`config.mk`:
```
export PLATFORM = ihp-sg13g2
export DESIGN_NAME = sdram_cpu_bridge
export DESIGN_NICKNAME = d
export VERILOG_FILES = /design/src/rtl/sdram_cpu_bridge.sv
export SDC_FILE = /design/constraint.sdc
export NUM_CORES = 1
export LEC_CHECK = 0
export CAP_MARGIN = 5
export CORE_ASPECT_RATIO = 1.1
export CORE_UTILIZATION = 35
export DETAILED_ROUTE_END_ITERATION = 10
export DONT_BUFFER_PORTS = 1
export GPL_TIMING_DRIVEN = 1
export SYNTH_ARGS = -nofsm -noshare
export SYNTH_HDL_FRONTEND = slang
export SYNTH_SLANG_ARGS = --single-unit
```
`constraint.sdc`:
```
create_clock -name clk -period 3.57 [get_ports clk]
set_clock_uncertainty 0.15 [all_clocks]
set_input_delay 0.1785 -clock clk [delete_from_list [all_inputs] [get_ports clk]]
set_output_delay 0.1785 -clock clk [all_outputs]
set_load 0.005 [all_outputs]
```
`src/rtl/sdram_cpu_bridge.sv`:
```
// sdram_cpu_bridge: CPU byte bus to SDRAM toggle port; optional read cache via SDRAM_CPU_BRIDGE_RDCACHE_EN
module sdram_cpu_bridge (
  input  logic        clk,
  input  logic        reset,
  input  logic        cpu_rd,
  input  logic        cpu_wr,
  input  logic [21:0] cpu_a,
  input  logic [7:0]  cpu_d,
  output logic [7:0]  cpu_q,
  output logic        cpu_q_valid,
  output logic        cpu_busy,
  input  logic        cache_flush,
  output logic        port_req,
  input  logic        port_ack,
  output logic        port_we,
  output logic [20:0] port_a,
  output logic [1:0]  port_ds,
  output logic [15:0] port_d,
  input  logic [15:0] port_q
);
  typedef enum logic [1:0] {SYNC, IDLE, RD, WR} state_t;
  state_t state_q, state_d;
  logic busy_q, busy_d, sync_q, sync_d, req_q, req_d, we_q, we_d, lane_q, lane_d, qv_q, qv_d;
  logic [20:0] a_q, a_d;
  logic [1:0] ds_q, ds_d;
  logic [15:0] d_q, d_d;
  logic [7:0] q_q, q_d;
  logic hit;
  logic [15:0] cache_data;
  logic done;
  assign done = port_ack == req_q;
`ifdef SDRAM_CPU_BRIDGE_RDCACHE_EN
  logic cv_q;
  logic [20:0] ctag_q;
  logic [15:0] cdata_q;
  assign cache_data = cdata_q;
  assign hit = cv_q && ctag_q == cpu_a[21:1] && !cache_flush;
  // cache: fill on read completion, merge posted writes to the cached word, flush clears valid
  always_ff @(posedge clk or posedge reset)
    if (reset) begin
      cv_q <= 1'b0;
      ctag_q <= '0;
      cdata_q <= '0;
    end else begin
      if (state_q == RD && done) begin
        cv_q <= 1'b1;
        ctag_q <= a_q;
        cdata_q <= port_q;
      end else if (state_q == IDLE && cpu_wr && ctag_q == cpu_a[21:1]) begin
        if (cpu_a[0]) cdata_q[7:0] <= cpu_d;
        else cdata_q[15:8] <= cpu_d;
      end
      if (cache_flush) cv_q <= 1'b0;
    end
`else
  logic unused_flush;
  assign unused_flush = cache_flush;
  assign cache_data = '0;
  assign hit = 1'b0;
`endif
  // state and port registers
  always_ff @(posedge clk or posedge reset)
    if (reset) begin
      state_q <= SYNC;
      busy_q <= 1'b1;
      sync_q <= 1'b0;
      req_q <= 1'b0;
      we_q <= 1'b0;
      lane_q <= 1'b0;
      qv_q <= 1'b0;
      a_q <= '0;
      ds_q <= '0;
      d_q <= '0;
      q_q <= '0;
    end else begin
      state_q <= state_d;
      busy_q <= busy_d;
      sync_q <= sync_d;
      req_q <= req_d;
      we_q <= we_d;
      lane_q <= lane_d;
      qv_q <= qv_d;
      a_q <= a_d;
      ds_q <= ds_d;
      d_q <= d_d;
      q_q <= q_d;
    end
  // next state: resync request level, issue requests, complete on matching ack
  always_comb begin
    state_d = state_q;
    busy_d = busy_q;
    sync_d = sync_q;
    req_d = req_q;
    we_d = we_q;
    lane_d = lane_q;
    qv_d = 1'b0;
    a_d = a_q;
    ds_d = ds_q;
    d_d = d_q;
    q_d = q_q;
    case (state_q)
      SYNC: begin
        sync_d = 1'b1;
        req_d = sync_q ? req_q : port_ack;
        state_d = sync_q ? IDLE : SYNC;
        busy_d = !sync_q;
      end
      IDLE:
        if (cpu_wr) begin
          a_d = cpu_a[21:1];
          ds_d = cpu_a[0] ? 2'b01 : 2'b10;
          d_d = {cpu_d, cpu_d};
          we_d = 1'b1;
          req_d = !req_q;
          busy_d = 1'b1;
          state_d = WR;
        end else if (cpu_rd && hit) begin
          q_d = cpu_a[0] ? cache_data[7:0] : cache_data[15:8];
          qv_d = 1'b1;
        end else if (cpu_rd) begin
          a_d = cpu_a[21:1];
          ds_d = 2'b11;
          we_d = 1'b0;
          lane_d = cpu_a[0];
          req_d = !req_q;
          busy_d = 1'b1;
          state_d = RD;
        end
      RD:
        if (done) begin
          q_d = lane_q ? port_q[7:0] : port_q[15:8];
          qv_d = 1'b1;
          busy_d = 1'b0;
          state_d = IDLE;
        end
      default:
        if (done) begin
          busy_d = 1'b0;
          state_d = IDLE;
        end
    endcase
  end
  assign cpu_q = q_q;
  assign cpu_q_valid = qv_q;
  assign cpu_busy = busy_q;
  assign port_req = req_q;
  assign port_we = we_q;
  assign port_a = a_q;
  assign port_ds = ds_q;
  assign port_d = d_q;
endmodule

```
==> impl_results.md, run 1 <==
- Fin crit period: 1.473 ns
- Crit path DAT: 1.45 ns
- Top cell by count, worst path: nor2b_2
- Hold crit path type: in -> reg
- VDD IR max: 0.001283 V
- Core outline area: 0.009847 sq mm
- Top_reg_cell synth: dfrbpq_1
- Leakage: 377.4 nW
- Final Non-Filler Cells: 195
- N_diodes: 0
- Final net count: 248
- Drt pass-1 iters: 4
- Top delay family on crit path: simple AND/OR/NAND/NOR gates
- Final HPWL DP: 5691 um
- RSZ-0062 raised after global routing: false
- Routability cong.: 0.4737
- Maximum clock path buffer count: 2
- Area after DPL: 0.003556 sq mm
- Syn_nets: 195
- Design Area, Final: 0.004411 sq mm
- H-tree Lvls: 3
- Synth cell types: 23
- Via Count: 1255
- Clk sink count: 47
- Yosys Warn Count: 1
- Worst-path clk slew: 0.05 ns
- Antenna violations before repair: 0
- Final hold vios: 0
- FP Rows: 27
- PwrDens: 413.0 mW/mm^2
- Total track usage: 5.450%
- Die footprint: 0.01865 sq mm
- Count of state elements after synthesis: 47
- Die height: 141.5 um
- CTS Hold Bufs: 33
- CP max stage delay: 0.29 ns
- Slew margin rel.: 90.20%
- Hold WS: 0.03553 ns
- Crit-path slowest cell: nor2b_2
- Drt via density: 6.436
- Remaining Overflow, GRT: 0
- Most frequent cells in the layout: dfrbpq_1 (47), mux2_1 (44), dlygate4sd3_1 (44)
- Die Wd: 131.8 um
- CTS tree: done
- Area Growth Syn to Fin: 22.28%
- Crit path launch type: flop
- WL/cell: 38.64 um
- Final Power: 1.822 mW
- CTS Buf Count: 9
- Slew Viols, Final: 0
- Largest net degree at the start of global routing: 9
- Root buffer cell: buf_4
- Post-synthesis instance area: 0.003607 sq mm
- Highest clock rate: 0.6790 GHz
- Wire length of the first global-routing pass: 10460 um
- Setup TNS: 0 ns
- Tapcell count: 0
- Worst Path Max Fanout: 8
- Crit share post-route: 41.25%
- Proportion of layout cells with a drive suffix above 1: 6.667%
- Most common cell after layout, fill and taps aside: dfrbpq_1
- Inst Count DP: 141
- Starting Density: 36.63%
- WL final: 7534 um
- Remaining antenna violation count: 0
- Initial DRC count: 89
- WS Path Type: reg -> reg
- Avg Inst Size Synth: 25.22 sq um
- # DRC: 0
- WP buf/inv: 1
- # Post-CTS Setup Buffers: 0
- Post-Synthesis Cells: 143
- Max-fanout violation count: 0
- Final setup fails: 0
- Least-Margin Pin Slew: 0.2458 ns
- Vias in the first global route: 1260
- Sequential share of the synthesized area: 63.84%
- Post-CTS resize count: 0
- Critical Path Sink Type: flop
- Required time worst endpoint: 3.54 ns
- # IOs: 103
- Clock Latency Late Sink: 0.23 ns
- MaxCap Viol Count: 0
- Crit path cell chain: nor2b_2, nor2b_2, buf_1, mux2_2
- Status: finished, final reports clean
- IO Port Bufs: 0
[state kept, by name, summed over array words and instances, names as in the netlist]
signal	cells
port_req	1
cpu_q_valid	1
port_a	21
lane_q	1
state_q	2
cpu_q	8
cpu_busy	1
port_ds	2
port_d	8
sync_q	1
port_we	1
[through the flow]
step | setup slack [ns] | utilization, %
after floorplan | 2.213 | -
after global placement | 2.102 | 36.12
after detailed placement | 2.055 | 36.12
after CTS | 2.046 | 42.97
after global routing | 1.958 | 44.79
final | 2.097 | 44.79
[worst paths after layout]
| check | startpoint | endpoint | slack, ns | cells after the start |
|---|---|---|---|---|
| min reg2reg | cpu_busy$_DFFE_PP1P_ | cpu_busy$_DFFE_PP1P_ | 0.15 | 2 |
| min | port_q[12] | cpu_q[4]$_DFFE_PP0P_ | 0.04 | 2 |
| min in group asynchronous | reset | port_a[1]$_DFFE_PP0P_ | 0.06 | 1 |
| max | state_q[0]$_DFFE_PP0P_ | port_a[1]$_DFFE_PP0P_ | 2.10 | 4 |
| max reg2reg | state_q[0]$_DFFE_PP0P_ | port_a[1]$_DFFE_PP0P_ | 2.10 | 4 |
| max in group asynchronous | reset | cpu_busy$_DFFE_PP1P_ | 2.44 | 4 |
[where the power goes]
part | internal (mW) | switching, mW
sequential | 1.06 | 0.151
clock | 0.0933 | 0.107
combinational | 0.271 | 0.139
[Yosys cell counts, types with 2 or more instances]
master / number / area share [%]
mux2_1: 44 / 22
buf_2: 2 / 0.50
nand2_1: 2 / 0.40
mux2_2: 2 / 1.1
and2_1: 3 / 0.75
nor2_1: 4 / 0.80
dfrbpq_1: 47 / 64
buf_8: 2 / 1.3
or2_1: 2 / 0.50
buf_1: 9 / 1.8
a22oi_1: 4 / 1.2
inv_1: 7 / 1.1
nand2b_1: 3 / 0.75
a21o_1: 2 / 0.70
nor2b_2: 2 / 0.70
[worst reg2reg max path: cells and delay by family (launching register included)]
family	cells	stage delay, ns
buffers and inverters	1	0.27
DFF	1	0.25
muxes	1	0.23
and+or+nand+nor	2	0.48
[cells by family (layout without fill, tap and decap cells)]
| group | Yosys count | in the layout | share of synthesized area, % |
|---|---|---|---|
| buf+inv | 20 | 72 | 4.678 |
| mux | 46 | 46 | 23.24 |
| compound gates | 9 | 9 | 2.813 |
| xor+xnor | 1 | 1 | 0.4024 |
| flops | 47 | 47 | 63.84 |
| simple gates | 20 | 20 | 5.030 |
[layout make-up]
cell class / instances / area (sq um)
clock buffers: 9 / 130.6
clock inverters: 1 / 5.443
fillers: 547 / 5436
inverters: 7 / 38.10
multi-input cells: 76 / 1136
flip-flops and latches: 47 / 2302
repair buffers: 55 / 798.3
[metal layers]
metal / vias up / GRT usage [%] / routed length (um)
Metal1: 633 / - / -
Metal2: 616 / 16.38 / 4901
Metal3: 6 / 6.770 / 2612
Metal4: 0 / 0 / 20
Metal5: - / 0 / 0
No activity file was read; power rests on OpenSTA's default activity.
==> inputs of run 2 (changes only) <==
- clock period: 3.57 -> 1.4 ns (I/O delays scaled with it)
==> run 2 against run 1 <==
Compared with the run above:
- routed wire length up 4.6%
- non-clock buffer count up 11
- critical path type unchanged
- cell count up 5.6%
==> impl_results.md, run 2 (synthesis gave the netlist of run 1 again) <==
- Sw Share: 21.68%
- Metal3 Wirelength: 2588 um
- Sw Pwr: 1.019 mW
- Drt via density: 6.413
- Core outline area: 0.009847 sq mm
- Starting Density: 36.63%
- Worst Path Max Fanout: 7
- CTS tree: done
- Clock Latency Late Sink: 0.23 ns
- Crit path launch type: flop
- Crit-path slowest cell: dlygate4sd3_1
- WS Path Type: reg -> reg
- Final net count: 259
- Crit share post-route: 93.52%
- Die Wd: 131.8 um
- Hold crit path type: reg -> reg
- Hold WS: 0.1652 ns
- Worst-path clk slew: 0.04 ns
- Largest net degree at the start of global routing: 9
- Final core utilization: 46.75%
- Initial DRC count: 56
- Remaining antenna violation count: 0
- Fin crit period: 1.309 ns
- Final setup fails: 0
- Highest clock rate: 0.7638 GHz
- VDD IR max: 0.01186 V
- Die height: 141.5 um
- Routability cong.: 0.4716
- Critical Path Sink Type: flop
- Final Power: 4.699 mW
- Int Pwr: 3.680 mW
- N_diodes: 0
- Maximum clock path buffer count: 2
- Clock power frac: 10.8%
- Fillers: 544
- MaxCap Viol Count: 0
- Setup TNS: 0 ns
- IO Port Bufs: 0
- Sequential share of power: 65.5%
- Remaining Overflow, GRT: 0
- Most common cell after layout, fill and taps aside: dlygate4sd3_1
- Required time worst endpoint: 1.36 ns
- # IOs: 103
- Max reg flops: 21
- Most frequent cells in the layout: dlygate4sd3_1 (51), dfrbpq_1 (47), mux2_1 (44)
- PwrDens: 1021 mW/mm^2
- Highest routed metal layer: Metal4
- Wire length of the first global-routing pass: 11510 um
- Tapcell count: 0
- WL final: 7881 um
- Least-Margin Pin Slew: 0.2145 ns
- Crit path cell chain: nor2b_2, buf_1, and2_1, a22oi_1, dlygate4sd3_1
- Max-fanout violation count: 0
- Clk sink count: 47
- Total track usage: 5.904%
- CTS Buf Count: 9
- WL/cell: 38.26 um
- Routed wl Metal4: 227 um
- Comb power frac: 23.7%
- Die footprint: 0.01865 sq mm
- Routed Metal2 length: 5064 um
- Leakage: 366.6 nW
- Slew Viols, Final: 0
- # DRC: 0
- Root buffer cell: buf_4
- Drt pass-1 iters: 4
- Status: finished, final reports clean
- H-tree Lvls: 3
- Via Count: 1321
- Vias in the first global route: 1447
- Final hold vios: 0
- Slew margin rel.: 91.44%
- Proportion of layout cells with a drive suffix above 1: 8.738%
- RSZ-0062 raised after global routing: false
- CP max stage delay: 0.38 ns
- Area Growth Syn to Fin: 27.62%
- Final HPWL DP: 5843 um
- Antenna violations before repair: 0
- Crit path DAT: 1.27 ns
- FP Rows: 27
## run 2: changes by cell type in the layout (fill, tap and decap cells not counted), sizes merged
cell / previous run / this run
buf: 20 / 24
dlygate4sd3: 44 / 51
## run 2: layout make-up
cell class	count	area (sq um)	area share, %
sequential	47	2302	50.02
inverter	7	38.10	0.8277
clock buffer	9	130.6	2.838
timing repair buffer	66	990.7	21.52
clock inverter	1	5.443	0.1182
multi-input combinational	76	1136	24.67
## run 2: critical path, delay by kind of cell, from the launching register on
kind            cells  cell delay [ns]
flops               1             0.24
simple gates        2             0.23
buf+inv             2             0.50
compound gates      1             0.07
## run 2: layer usage
layer	up-vias	global-route usage, %
Metal1	656	-
Metal2	629	18.08
Metal3	36	6.959
Metal4	0	0.1798
Metal5	-	0
## run 2: timing repair
action / 4_1_cts / 5_1_grt
resized for setup: 0 / 0
endpoints found under the hold margin: 47 / 0
setup buffers: 0 / 0
endpoints found under the setup margin: 0 / 0
hold buffers: 51 / 0
## run 2: path summary, 6_finish.rpt
check | from | end | slack, ns | cells past startpoint
setup / recovery | state_q[1]$_DFFE_PP0P_ | port_ds[1]$_DFFE_PP0P_ | 0.09 | 5
hold / removal | cpu_busy$_DFFE_PP1P_ | cpu_busy$_DFFE_PP1P_ | 0.17 | 2
setup reg to reg | state_q[1]$_DFFE_PP0P_ | port_ds[1]$_DFFE_PP0P_ | 0.09 | 5
hold reg to reg | cpu_busy$_DFFE_PP1P_ | cpu_busy$_DFFE_PP1P_ | 0.17 | 2
max in group asynchronous | reset | port_a[9]$_DFFE_PP0P_ | 0.38 | 4
min in group asynchronous | reset | cpu_q[2]$_DFFE_PP0P_ | 0.38 | 2
## run 2: per-stage QoR
stage | setup WS [ns] | cell area, sq um | std cells
floorplan | 0.1510 | 3607 | 143
global placement | 0.1871 | 3634 | 145
detailed placement | 0.1195 | 3634 | 145
CTS | 0.08685 | 4603 | 206
global route | 0.007518 | 4603 | 206
finish | 0.09067 | 4603 | 206
## run 2: power by group through the flow
| stage | combinational, mW | clock [mW] | sequential (mW) |
|---|---|---|---|
| after global routing | 1.21 | 0.573 | 3.15 |
| after detailed placement | 1.01 | 0 | 3.12 |
| after global placement | 0.956 | 0 | 3.10 |
| final | 1.12 | 0.507 | 3.08 |
| after CTS | 1.12 | 0.520 | 3.10 |
| after floorplan | 0.906 | 0 | 2.93 |
==> inputs of run 3 (changes only) <==
- CORE_UTILIZATION: 35 -> 60
- PLACE_DENSITY: default -> 0.85
- clock period: 1.4 -> 1.37 ns (I/O delays scaled with it)
==> run 3 against run 2 <==
Compared with the run above:
- combinational power about the same
- first-iteration DRC count decreased by 13%
- total power increased by 1.8%
- sequential power increased by 2%
- largest cell class unchanged
==> impl_results.md, run 3 (synthesis gave the netlist of run 1 again) <==
- Status: finished, final reports clean
- Clock Latency Late Sink: 0.22 ns
- Least-Margin Pin Slew: 0.2272 ns
- CTS tree: done
- Remaining antenna violation count: 0
- Top cell by count, worst path: dlygate4sd3_1
- Pre-CTS setup slack: 0.07477 ns
- Crit path to: port_ds[1]$_DFFE_PP0P_
- Setup TNS: 0 ns
- Most common cell after layout, fill and taps aside: dlygate4sd3_1
- Inst Count DP: 144
- Maximum clock path buffer count: 2
- WS Path Type: in -> reg
- Max-fanout violation count: 0
- Final hold vios: 0
- Clk sink count: 47
- WL/cell: 36.65 um
- Crit-path slowest cell: dlygate4sd3_1
- Total track usage: 8.356%
- Area Growth Syn to Fin: 27.26%
- Worst-case reg-to-reg path depth: 5
- Routed Metal2 length: 4620 um
- RR Endpoint: port_a[0]$_DFFE_PP0P_
- CP max stage delay: 0.40 ns
- Final HPWL DP: 5223 um
- Worst-path clk slew: 0.05 ns
- MaxCap Viol Count: 0
- CTS Buf Count: 9
- Remaining Overflow, GRT: 0
- Required time worst endpoint: 1.32 ns
- Routed wl Metal4: 262 um
- Antenna violations before repair: 0
- # DRC: 0
- Die footprint: 0.01267 sq mm
- Drt pass-1 iters: 4
- WP buf/inv: 2
- Top delay family on crit path: buffers and inverters
- R2R Setup Slk: 0.09 ns
- Final Power: 4.785 mW
- # IOs: 103
- Setup crit start: cpu_wr
- Crit path DAT: 1.29 ns
- PwrDens: 1042 mW/mm^2
- Drt via density: 6.227
- Hold crit path type: reg -> reg
- Design Area, Final: 0.004590 sq mm
- Crit share post-route: 97.48%
- Root buffer cell: buf_4
- Worst setup margin: 0.03450 ns
- Largest net degree at the start of global routing: 9
- Routability cong.: 0.5707
- Highest clock rate: 0.7488 GHz
- Fin crit period: 1.336 ns
- Area after DPL: 0.003602 sq mm
- Metal3 Wirelength: 2703 um
- Hold WS: 0.1815 ns
- Via Count: 1289
- Proportion of layout cells with a drive suffix above 1: 8.696%
- Die Wd: 108.9 um
- Max reg flops: 21
- IO Port Bufs: 0
- Final setup fails: 0
- FP Rows: 21
- CP Depth: 5
- Worst Path Max Fanout: 4
- Final core utilization: 78.74%
- VDD IR max: 0.005761 V
- Critical R2R Launch: state_q[1]$_DFFE_PP0P_
- Slew Viols, Final: 0
- Wire length of the first global-routing pass: 11230 um
- Vias in the first global route: 1374
- Tapcell count: 0
- H-tree Lvls: 3
- Final Non-Filler Cells: 207
- RSZ-0062 raised after global routing: false
- Crit path cell chain: dlygate4sd3_1, nor2_1, nand2b_1, a22oi_1, dlygate4sd3_1
- Core outline area: 0.005830 sq mm
- Crit path launch type: input pin
- Slew margin rel.: 90.94%
- N_diodes: 0
- WL final: 7586 um
- Leakage: 124.6 nW
- Starting Density: 61.87%
- Die height: 116.3 um
- Final net count: 260
- Most frequent cells in the layout: dlygate4sd3_1 (51), dfrbpq_1 (47), mux2_1 (44)
- Initial DRC count: 49
- Critical Path Sink Type: flop
[run 3: changes by cell type in the layout (fill, tap and decap cells not counted)]
cell / delta
buf_1: +1
buf_2: +2
buf_4: -1
buf_8: -1
[run 3: worst min path at each step]
| stage | startpoint | endpoint | cells past startpoint |
|---|---|---|---|
| 5_1_grt | cpu_a[8] | port_a[7]$_DFFE_PP0P_ | 2 |
| 4_1_cts | cpu_busy$_DFFE_PP1P_ | cpu_busy$_DFFE_PP1P_ | 2 |
| 3_3_place_gp | cpu_a[0] | port_ds[1]$_DFFE_PP0P_ | 1 |
| 2_1_floorplan | cpu_a[0] | port_ds[1]$_DFFE_PP0P_ | 1 |
| 3_5_place_dp | cpu_a[0] | port_ds[1]$_DFFE_PP0P_ | 1 |
| 6_report | lane_q$_DFFE_PP0P_ | lane_q$_DFFE_PP0P_ | 1 |
[run 3: area by class of cell]
class / instances / area (sq um)
sequential: 47 / 2302
fill: 192 / 1239
multi-input combinational: 76 / 1136
timing repair buffer: 67 / 978.0
clock buffer: 9 / 130.6
inverter: 7 / 38.10
clock inverter: 1 / 5.443
[run 3: metal layers]
layer,GRT usage [%],vias to the layer above,part of all wire (%)
Metal1,-,654,-
Metal2,24.57,606,61
Metal3,10.21,29,36
Metal4,0.7964,0,3.5
Metal5,0,-,0
[run 3: what timing repair did]
action | CTS | global route
hold endpoints to repair | 48 | 0
setup buffers | 0 | 2
hold buffers | 51 | 0
endpoints found under the setup margin | 0 | 9
resized for setup | 0 | 1
[run 3: report_power, final]
| part | internal [mW] | total (mW) | switching (mW) |
|---|---|---|---|
| logic | 0.728 | 1.12 | 0.387 |
| clock network | 0.244 | 0.531 | 0.287 |
| registers | 2.76 | 3.14 | 0.379 |
